**config.mk**
```make
export PLATFORM = asap7
export DESIGN_NAME = scan_ctrl_l1
export DESIGN_NICKNAME = d
export VERILOG_FILES = /design/src/rtl/scan_ctrl_l1.sv
export SDC_FILE = /design/constraint.sdc
export NUM_CORES = 1
export LEC_CHECK = 0
export BUFFER_PORTS_ARGS = -buffer_cell BUFx3_ASAP7_75t_R
export CORE_ASPECT_RATIO = 0.8
export CORE_UTILIZATION = 36
export CORNER = BC
export DETAILED_ROUTE_END_ITERATION = 7
export PLACE_DENSITY = 0.61
export SYNTH_ARGS = -nofsm -noshare
export SYNTH_HDL_FRONTEND = slang
export SYNTH_SLANG_ARGS = --single-unit
```
**constraint.sdc**
```tcl
# times in ps, capacitances in fF
create_clock -name clk -period 405 [get_ports clk]
set_clock_uncertainty 15 [all_clocks]
set_input_delay 40.5 -clock clk [delete_from_list [all_inputs] [get_ports clk]]
set_output_delay 40.5 -clock clk [all_outputs]
set_load 2 [all_outputs]
```
**src/rtl/scan_ctrl_l1.sv**
```systemverilog
// Layer-1 window-scan initiator.
// Walks the output coordinates with x innermost, then y, then k, and j outermost.
// At the end of each row it sends x_zero to the temp phase counter.
// It then stalls until that counter answers with temp_done.
// Handshake: x_zero is a one-cycle request. temp_done is honoured only while in WAIT,
// and it is sampled on every WAIT cycle, including the cycle in which x_zero is high.
// Stray temp_done pulses seen in other states are dropped.
module scan_ctrl_l1 #(
    parameter int X_DIM = 29,
    parameter int Y_DIM = 29,
    parameter int K_DIM = 2,
    parameter int J_DIM = 2,
    parameter int XW    = (X_DIM > 1) ? $clog2(X_DIM) : 1,
    parameter int YW    = (Y_DIM > 1) ? $clog2(Y_DIM) : 1,
    parameter int KW    = (K_DIM > 1) ? $clog2(K_DIM) : 1,
    parameter int JW    = (J_DIM > 1) ? $clog2(J_DIM) : 1
) (
    input  logic          clk,
    input  logic          rst,
    input  logic          start,
    input  logic          temp_done,
    output logic [XW-1:0] x,
    output logic [YW-1:0] y,
    output logic [KW-1:0] k,
    output logic [JW-1:0] j,
    output logic          addr_valid,
    output logic          x_zero,
    output logic          busy,
    output logic          done,
    output logic [1:0]    state_dbg
);

    typedef enum logic [1:0] {
        IDLE = 2'd0,
        SCAN = 2'd1,
        WAIT = 2'd2,
        FIN  = 2'd3
    } state_e;

    localparam logic [XW-1:0] X_LAST = XW'(X_DIM - 1);
    localparam logic [YW-1:0] Y_LAST = YW'(Y_DIM - 1);
    localparam logic [KW-1:0] K_LAST = KW'(K_DIM - 1);
    localparam logic [JW-1:0] J_LAST = JW'(J_DIM - 1);

    state_e        state_q, state_d;
    logic [XW-1:0] x_q, x_d;
    logic [YW-1:0] y_q, y_d;
    logic [KW-1:0] k_q, k_d;
    logic [JW-1:0] j_q, j_d;
    logic          addr_valid_q, addr_valid_d;
    logic          x_zero_q, x_zero_d;
    logic          busy_q, busy_d;
    logic          done_q, done_d;

    // Next-state and next-output logic; every output is registered from these _d values
    always_comb begin
        state_d      = state_q;
        x_d          = x_q;
        y_d          = y_q;
        k_d          = k_q;
        j_d          = j_q;
        addr_valid_d = 1'b0;
        x_zero_d     = 1'b0;
        busy_d       = busy_q;
        done_d       = 1'b0;
        case (state_q)
            IDLE: begin
                busy_d = 1'b0;
                if (start) begin
                    state_d      = SCAN;
                    x_d          = '0;
                    y_d          = '0;
                    k_d          = '0;
                    j_d          = '0;
                    addr_valid_d = 1'b1;
                    busy_d       = 1'b1;
                end
            end
            SCAN: begin
                busy_d = 1'b1;
                if (x_q != X_LAST) begin
                    x_d          = x_q + XW'(1);
                    addr_valid_d = 1'b1;
                end else begin
                    x_d      = '0;
                    x_zero_d = 1'b1;
                    state_d  = WAIT;
                end
            end
            WAIT: begin
                busy_d = 1'b1;
                x_d    = '0;
                if (temp_done) begin
                    if (y_q == Y_LAST && k_q == K_LAST && j_q == J_LAST) begin
                        // Last row done: clear the coordinates and pulse done while busy drops
                        state_d = FIN;
                        y_d     = '0;
                        k_d     = '0;
                        j_d     = '0;
                        busy_d  = 1'b0;
                        done_d  = 1'b1;
                    end else begin
                        state_d      = SCAN;
                        addr_valid_d = 1'b1;
                        if (y_q != Y_LAST) begin
                            y_d = y_q + YW'(1);
                        end else begin
                            y_d = '0;
                            if (k_q != K_LAST) begin
                                k_d = k_q + KW'(1);
                            end else begin
                                k_d = '0;
                                j_d = j_q + JW'(1);
                            end
                        end
                    end
                end
            end
            FIN: begin
                state_d = IDLE;
                busy_d  = 1'b0;
            end
            default: begin
                state_d = IDLE;
                busy_d  = 1'b0;
            end
        endcase
    end

    // State and output registers; an asynchronous reset aborts any scan in progress
    always_ff @(posedge clk or posedge rst) begin
        if (rst) begin
            state_q      <= IDLE;
            x_q          <= '0;
            y_q          <= '0;
            k_q          <= '0;
            j_q          <= '0;
            addr_valid_q <= 1'b0;
            x_zero_q     <= 1'b0;
            busy_q       <= 1'b0;
            done_q       <= 1'b0;
        end else begin
            state_q      <= state_d;
            x_q          <= x_d;
            y_q          <= y_d;
            k_q          <= k_d;
            j_q          <= j_d;
            addr_valid_q <= addr_valid_d;
            x_zero_q     <= x_zero_d;
            busy_q       <= busy_d;
            done_q       <= done_d;
        end
    end

    assign x          = x_q;
    assign y          = y_q;
    assign k          = k_q;
    assign j          = j_q;
    assign addr_valid = addr_valid_q;
    assign x_zero     = x_zero_q;
    assign busy       = busy_q;
    assign done       = done_q;
    assign state_dbg  = state_q;

endmodule

```
==> metrics.yaml, run 1 <==
final_layout:
  nets: 153
  nFillCells: 226
  antenna_cells: 0
  final_core_util_pct: 46.1
  area_delta_synth_final_pct: 22.7
  layout.area.seq_um2: 6.82
  drive_gt1_share_pct: 34.7
  multi_input_area_um2: 7.01
  final_area_um2: 18.9
critical_path:
  rrSetupSlack_ps: 203
  critPathMaxStageDelay_ps: 71
  critPathSlowestCell: "DFFASRHQNx1"
  crit_arrival_ps: 151
  critPathLaunchType: "flip-flop"
  critical_path_class: "reg -> out"
  reg2reg_to: "y[3]"
  worstReg2RegStart: "state_dbg[1]"
  r2r_cells: 4
  cp_max_fo: 11
  end_kind: "output port"
  path_cells: "INVx2 > BUFx3"
  critPathRequiredTime_ps: 350
floorplanning:
  die_w_um: 9.31
  dieArea_um2: 73.1
  ioPinCount: 22
  start_util_pct: 37.5
  coreArea_um2: 41.0
  rows: 21
  die_h_um: 7.85
cts:
  cts_sinks: 18
  postCtsSetupBuffers: 0
  cts_resized: 0
  hold_buffers: 0
  path_clk_slew_ps: 21
  clock-root-buffer: "BUFx2"
  h-tree-depth: 1
  numCtsBuffers: 3
  insertion_delay_ps: 32
  cts_tree: "done"
  max-clock-path-buffers: 2
synth:
  ys_ff_latch: 18
  syn-mean-instance-area_um2: 0.140
  ys_types: 32
  synthCells: 110
  synth_async_sr_flop_share_pct: 100
  syn-cell-area_um2: 15.4
  synth-main-ff-cell: "DFFASRHQNx1"
  synth_seq_area_share_pct: 44.3
  synth_warnings: 1
route:
  vias: 1109
  drcViolationCount: 0
  finalWirelength_um: 268
  drtIter0Drc: 19
  via_per_inst: 5.87
  first_pass_iters: 2
  wl_per_cell_um: 1.42
  final_antenna_net_count: 0
timing:
  finalCriticalPeriod_ps: 207
  worstMarginPinSlew_ps: 109
  setup_total_negative_slack_ps: 0
  fmax_mhz: 4830
  whs_ps: 14.3
  slew_headroom_pct: 66.0
  finalSetupViolations: 0
  final-max-slew-violation-count: 0
  hold_viol: 0
  post-route-period-util_pct: 51.1
  rsz0062_at_grt: "no"
status:
  status: "complete, no violations"
global_route:
  grt_pass1_wl_um: 441
  grt_use_m2_pct: 10.7
  grt_pass1_vias: 991
  grt_util_m3_pct: 8.78
  busiest_layer: "M2"
  grt_max_degree: 19
  grt_use_m4_pct: 1.22
  gr-total-overflow: 0
  grt_usage_pct: 4.76
power_and_ir_drop:
  fin_total_pwr_w: 0.000278
  total_leakage_power_nw: 9.27
  p_sw_w: 0.000111
  powerDensity_nw_per_um2: 14700
  p_clk_share_pct: 10.6
  internal_power_w: 0.000167
  power_frac_seq_pct: 40.6
  sw_frac_of_total_pct: 40.0
  power.share.combinational_pct: 48.8
  ir_drop_mv: 2.74
place:
  io_buffers: 21
  gp_congestion: 0.492
  dp_hpwl_um: 211
  place_area_um2: 18.7
hold_path:
  hp-class: "in -> async"
job:
  drv_cap: 0
[routing by layer]
layer | routed length, um | vias up
M6 | 0 | 0
M7 | 0 | -
M1 | - | 427
M5 | 18 | 0
M4 | 22 | 20
M3 | 122 | 65
M2 | 106 | 597
[Yosys cell counts, types with 2 or more instances]
cell         count  share of area (%)
NAND2x1          4                2.3
OR2x2            2                1.1
AO21x1          10                5.7
AND2x2           3                1.7
DFFASRHQNx1     18                 44
AOI21x1          3                2.3
OA211x2          6                4.5
OR3x1            8                4.5
OAI21x1          2                1.5
NOR2x1           4                2.3
INVx2            2               0.76
BUFx6f           3                2.8
OA21x2           5                3.3
AND3x1           5                2.8
INVx1           18                5.1
[flip-flops by register name (all words and copies together) (netlist names)]
register    count
x_zero          1
x               5
y               5
j               1
done            1
busy            1
state_dbg       2
addr_valid      1
k               1
[kinds of logic after synthesis]
logic type | count (synthesis) | synth area share, %
xor+xnor | 1 | 1.04
compound gates | 30 | 22.4
other cells | 1 | 0.284
flops | 18 | 44.3
simple gates | 35 | 22.1
buf+inv | 25 | 9.85
[stage by stage]
step           setup WS, ps  instances
2_1_floorplan           232        127
5_1_grt                 192        189
3_3_place_gp            208        186
4_1_cts                 198        189
3_5_place_dp            206        186
6_report                198        189
[area by class of cell]
type	instances	share of cell area (%)
inverters	21	5.25
flip-flops and latches	18	36.1
clock buffers	3	1.16
multi-input cells	66	37.1
tie cells	18	4.17
well taps	42	6.48
repair buffers	21	9.72
[placed cells by master, fill, tap and decap left out]
cell type     n
AND3x1        5
INVx4         1
OR3x1         8
NOR2x2        1
OR2x2         2
AND4x2        1
OR4x1         1
AO21x1       10
BUFx3        21
AND5x1        1
AND2x2        3
AO211x2       1
AND4x1        1
OA21x2        5
NOR3x1        1
NAND2x1       4
DFFASRHQNx1  18
INVx2         2
XNOR2x2       1
AO31x2        1
TIEHIx1      18
OA211x2       6
OR5x1         1
AO21x2        1
OAI21x1       2
OA31x2        1
INVx1        18
OR3x2         1
AOI21x1       3
BUFx2         3
NOR2x1        4
NAND3x1       1
[power by group through the flow]
stage          Sequential (W)  Clock (W)  Combinational, W
2_1_floorplan        0.000105          0          0.000115
3_3_place_gp         0.000114          0          0.000135
3_5_place_dp         0.000115          0          0.000136
4_1_cts              0.000113  0.0000302          0.000136
5_1_grt              0.000115  0.0000321          0.000141
6_report             0.000113  0.0000294          0.000135
[worst max-delay path: cells and delay by family (launching register included)]
kind | cells | cell delay (ps)
DFF | 1 | 71
buffers and inverters | 2 | 47
[how the worst max path moves through the flow]
stage | cells after the start | to | from
after floorplan | 5 | j | state_dbg[0]
after detailed placement | 4 | x[2] | state_dbg[0]
after CTS | 2 | state_dbg[1] | state_dbg[1]
final | 2 | state_dbg[1] | state_dbg[1]
after global placement | 4 | x[2] | state_dbg[0]
after global routing | 2 | state_dbg[1] | state_dbg[1]
No activity file was read; power rests on OpenSTA's default activity.
==> run 2, diff against run 1 <==
Settings changed: PLACE_DENSITY 0.61 to 0.63.
Clock period 405 ps to 190 ps, I/O delays scaled along.
==> metrics.yaml, run 2 (synthesized netlist as in run 1, its figures left out) <==
status:
  status: "complete, no violations"
cts:
  clock-root-buffer: "BUFx2"
  cts_sinks: 18
  numCtsBuffers: 3
  postCtsSetupBuffers: 0
  h-tree-depth: 1
  max-clock-path-buffers: 2
  hold_buffers: 3
  path_clk_slew_ps: 23
  insertion_delay_ps: 33
  cts_resized: 0
  cts_tree: "done"
timing:
  post-route-period-util_pct: 99.3
  rsz0062_at_grt: "no"
  final-max-slew-violation-count: 0
  finalSetupViolations: 0
  layout_setup_ws_ps: 1.25
  fmax_mhz: 5300
  hold_viol: 0
  setup_total_negative_slack_ps: 0
  slew_headroom_pct: 65.5
  worstMarginPinSlew_ps: 110
  finalCriticalPeriod_ps: 189
floorplanning:
  die_h_um: 7.85
  die_w_um: 9.31
  ioPinCount: 22
  coreArea_um2: 41.0
  start_util_pct: 37.5
  dieArea_um2: 73.1
  rows: 21
critical_path:
  critPathRequiredTime_ps: 196
  critPathSlowestCell: "DFFASRHQNx1"
  cp_max_fo: 8
  critical_path_class: "reg -> reg"
  crit_arrival_ps: 195
  critPathLaunchType: "flip-flop"
  end_kind: "flip-flop"
  path_cells: "OR2x2 > OA211x2 > XNOR2x2 > OA21x2"
  critPathMaxStageDelay_ps: 63
power_and_ir_drop:
  total_leakage_power_nw: 10.2
  p_clk_share_pct: 14.1
  powerDensity_nw_per_um2: 32400
  ir_drop_mv: 6.42
  fin_total_pwr_w: 0.000644
  p_sw_w: 0.000246
  internal_power_w: 0.000398
  power.share.combinational_pct: 50.6
  sw_frac_of_total_pct: 38.2
  power_frac_seq_pct: 35.3
route:
  vias: 1120
  drtIter0Drc: 11
  first_pass_iters: 2
  finalWirelength_um: 275
  via_per_inst: 5.60
  wl_per_cell_um: 1.38
  drcViolationCount: 0
  final_antenna_net_count: 0
place:
  dp_hpwl_um: 220
  gp_congestion: 0.497
  io_buffers: 21
  place_ws_ps: 5.82
global_route:
  grt_use_m4_pct: 1.22
  grt_max_degree: 19
  grt_use_m2_pct: 11.5
  busiest_layer: "M2"
  grt_pass1_vias: 1013
  grt_util_m3_pct: 9.28
  grt_usage_pct: 4.94
  grt_pass1_wl_um: 458
  gr-total-overflow: 0
final_layout:
  drive_gt1_share_pct: 39.2
  area_delta_synth_final_pct: 29.3
  layout_common_cells: "BUFx3, INVx1, DFFASRHQNx1, TIEHIx1, AO21x1"
  final_common_cell: "BUFx3"
  antenna_cells: 0
  nets: 163
job:
  drv_cap: 0
hold_path:
  hp-class: "in -> reg"
==> run 2: cell count changes in the layout (fill, tap and decap cells not counted) <==
cell | before | now
BUFx2 | 3 | 6
BUFx3 | 21 | 28
BUFx8 | 0 | 1
==> run 2: cell type report <==
type / count / area [um2]
Tie cell: 18 / 0.787
Fill cell: 224 / 21.1
Tap cell: 42 / 1.22
Timing Repair Buffer: 31 / 2.67
Sequential cell: 18 / 6.82
Inverter: 21 / 0.991
Multi-Input combinational cell: 66 / 7.01
Clock buffer: 4 / 0.394
==> run 2: through the flow <==
| step | cell area (um2) | cells | utilization [%] | hold WS (ps) |
|---|---|---|---|---|
| after floorplan | 16.1 | 127 | - | 12.0 |
| after global placement | 19.3 | 193 | 47.0 | 25.4 |
| after detailed placement | 19.3 | 193 | 47.0 | 25.8 |
| after CTS | 19.9 | 200 | 48.5 | 2.64 |
| after global routing | 19.9 | 200 | 48.5 | 3.02 |
| final | 19.9 | 200 | 48.5 | 3.31 |
==> run 2: metal layers <==
layer / vias up / routed length, um
M7: - / 0
M3: 48 / 126
M1: 448 / -
M2: 606 / 119
M5: 0 / 16
M4: 18 / 13
M6: 0 / 0
==> run 2: final timing paths <==
| check | startpoint | to | slack, ps | cells after the start |
|---|---|---|---|---|
| max | state_dbg[1] | x[2] | 1 | 4 |
| min | temp_done | state_dbg[1] | 3 | 4 |
| max reg2reg | state_dbg[1] | x[2] | 1 | 4 |
| min reg2reg | j | j | 26 | 1 |
| max in group asynchronous | rst | x[1] | 137 | 3 |
| min in group asynchronous | rst | j | 5 | 3 |
==> run 2: worst max-delay path, delay by kind of cell, from the launching register on <==
family | cells | cell delay [ps]
AND/OR/NAND/NOR | 1 | 26
XOR/XNOR | 1 | 24
AO/OA/AOI/OAI | 2 | 48
flip-flops | 1 | 63
==> run 2: power groups by stage <==
stage	Combinational [W]	Clock [W]	Sequential, W
floorplan	0.000245	0	0.000224
global placement	0.000325	0	0.000231
detailed placement	0.000326	0	0.000232
CTS	0.000328	0.0000924	0.000227
global route	0.000341	0.0000967	0.000231
finish	0.000326	0.0000906	0.000227
==> run 3, diff against run 2 <==
Settings changed: CTS_BUF_LIST set to BUFx8_ASAP7_75t_R, REMOVE_ABC_BUFFERS set to 1.
==> metrics.yaml, run 3 (synthesized netlist as in run 1, its figures left out) <==
power_and_ir_drop:
  total_leakage_power_nw: 10.5
  powerDensity_nw_per_um2: 34600
  ir_drop_mv: 7.36
route:
  wl_per_cell_um: 1.43
  final_antenna_net_count: 0
  m3_length_um: 132
  wl_m2_um: 117
  first_pass_iters: 2
  vias: 1144
  drtIter0Drc: 5
  drcViolationCount: 0
  finalWirelength_um: 283
  via_per_inst: 5.78
  m4WireLength_um: 15
final_layout:
  layout.area.seq_um2: 6.82
  nFillCells: 230
  area_delta_synth_final_pct: 30.6
  multi_input_area_um2: 7.01
  antenna_cells: 0
  layout_common_cells: "BUFx3, INVx1, DFFASRHQNx1, TIEHIx1, AO21x1"
  nets: 161
  final_common_cell: "BUFx3"
  drive_gt1_share_pct: 38.5
  final_core_util_pct: 49.0
critical_path:
  critPathSlowestCell: "DFFASRHQNx1"
  crit_arrival_ps: 188
  rrSetupSlack_ps: 8
  critPathMaxStageDelay_ps: 57
  worst-path-buf-inv: 0
  cp_max_fo: 6
  critPathRequiredTime_ps: 196
  r2r_cells: 4
  critical_path_class: "reg -> reg"
  path_cells: "OR2x2 > OA211x2 > XNOR2x2 > OA21x2"
  path_delay_family: "flip-flops"
  end_kind: "flip-flop"
  cp.depth: 4
  critPathLaunchType: "flip-flop"
timing:
  final-max-slew-violation-count: 0
  setup_total_negative_slack_ps: 0
  slew_headroom_pct: 66.5
  finalSetupViolations: 0
  post-route-period-util_pct: 95.9
  hold_viol: 0
  layout_setup_ws_ps: 7.73
  worstMarginPinSlew_ps: 107
  rsz0062_at_grt: "no"
  fmax_mhz: 5490
  finalCriticalPeriod_ps: 182
floorplanning:
  die_h_um: 7.85
  die_w_um: 9.31
  coreArea_um2: 41.0
  ioPinCount: 22
  start_util_pct: 37.5
  dieArea_um2: 73.1
  rows: 21
cts:
  cts_tree: "done"
  path_clk_slew_ps: 11
  insertion_delay_ps: 34
  clock-root-buffer: "BUFx8"
  cts_sinks: 18
  postCtsSetupBuffers: 0
  numCtsBuffers: 3
  max-clock-path-buffers: 2
  h-tree-depth: 1
  cts_resized: 0
hold_path:
  min_path_cells: 4
  hp-class: "in -> reg"
place:
  gp_congestion: 0.487
  io_buffers: 21
  place_ws_ps: 9.77
  dp_hpwl_um: 220
status:
  status: "complete, no violations"
global_route:
  grt_usage_pct: 4.97
  grt_pass1_vias: 1072
  grt_pass1_wl_um: 454
  gr-total-overflow: 0
  grt_max_degree: 19
job:
  drv_cap: 0
[run 3: cell types whose count changed in the layout (fill, tap and decap cells not counted), sizes merged]
cell	previous run	this run
BUF	35	33
[run 3: area by class of cell]
class                      count  area share, %
clock buffer                   4           3.48
inverter                      21           4.93
multi-input combinational     66           34.9
sequential                    18           33.9
tap                           42           6.09
tie                           18           3.92
timing repair buffer          29           12.8
[run 3: routing by layer]
| metal | GRT usage [%] | up-vias | part of all wire [%] |
|---|---|---|---|
| M1 | - | 444 | - |
| M2 | 10.8 | 633 | 41 |
| M3 | 9.86 | 46 | 47 |
| M4 | 1.17 | 21 | 5.3 |
| M5 | 2.57 | 0 | 6.4 |
| M6 | 0 | 0 | 0 |
| M7 | 0 | - | 0 |
[run 3: report_power, final]
group	internal [W]	switching [W]	total (W)
Clock	0.0000950	0.0000480	0.000143
Sequential	0.000180	0.0000483	0.000228
Combinational	0.000172	0.000152	0.000324
[run 3: final timing paths]
| kind | start | end |
|---|---|---|
| worst max-delay path | state_dbg[1] | x[2] |
| worst min-delay path | start | x[1] |
| worst max register to register | state_dbg[1] | x[2] |
| worst min register to register | j | j |
| max in group asynchronous | rst | x[0] |
| min in group asynchronous | rst | k |
[run 3: per-stage QoR]
step	power (W)	hold slack [ps]	instance area (um2)	std cells
after CTS	0.000699	0.649	20.1	198
after detailed placement	0.000554	25.9	19.3	192
final	0.000695	0.734	20.1	198
after global routing	0.000717	1.80	20.1	198
after floorplan	0.000445	12.1	15.6	123
after global placement	0.000553	25.3	19.3	192
[run 3: what timing repair did]
item | 4_1_cts | 5_1_grt
endpoints found under the hold margin | 19 | 0
hold buffers | 2 | 0
setup endpoints to repair | 0 | 0
[run 3: worst min-delay path: stages]
cell and delay [ps]:
BUFx3 11, OR3x1 12, NAND2x1 5, AO21x1 14
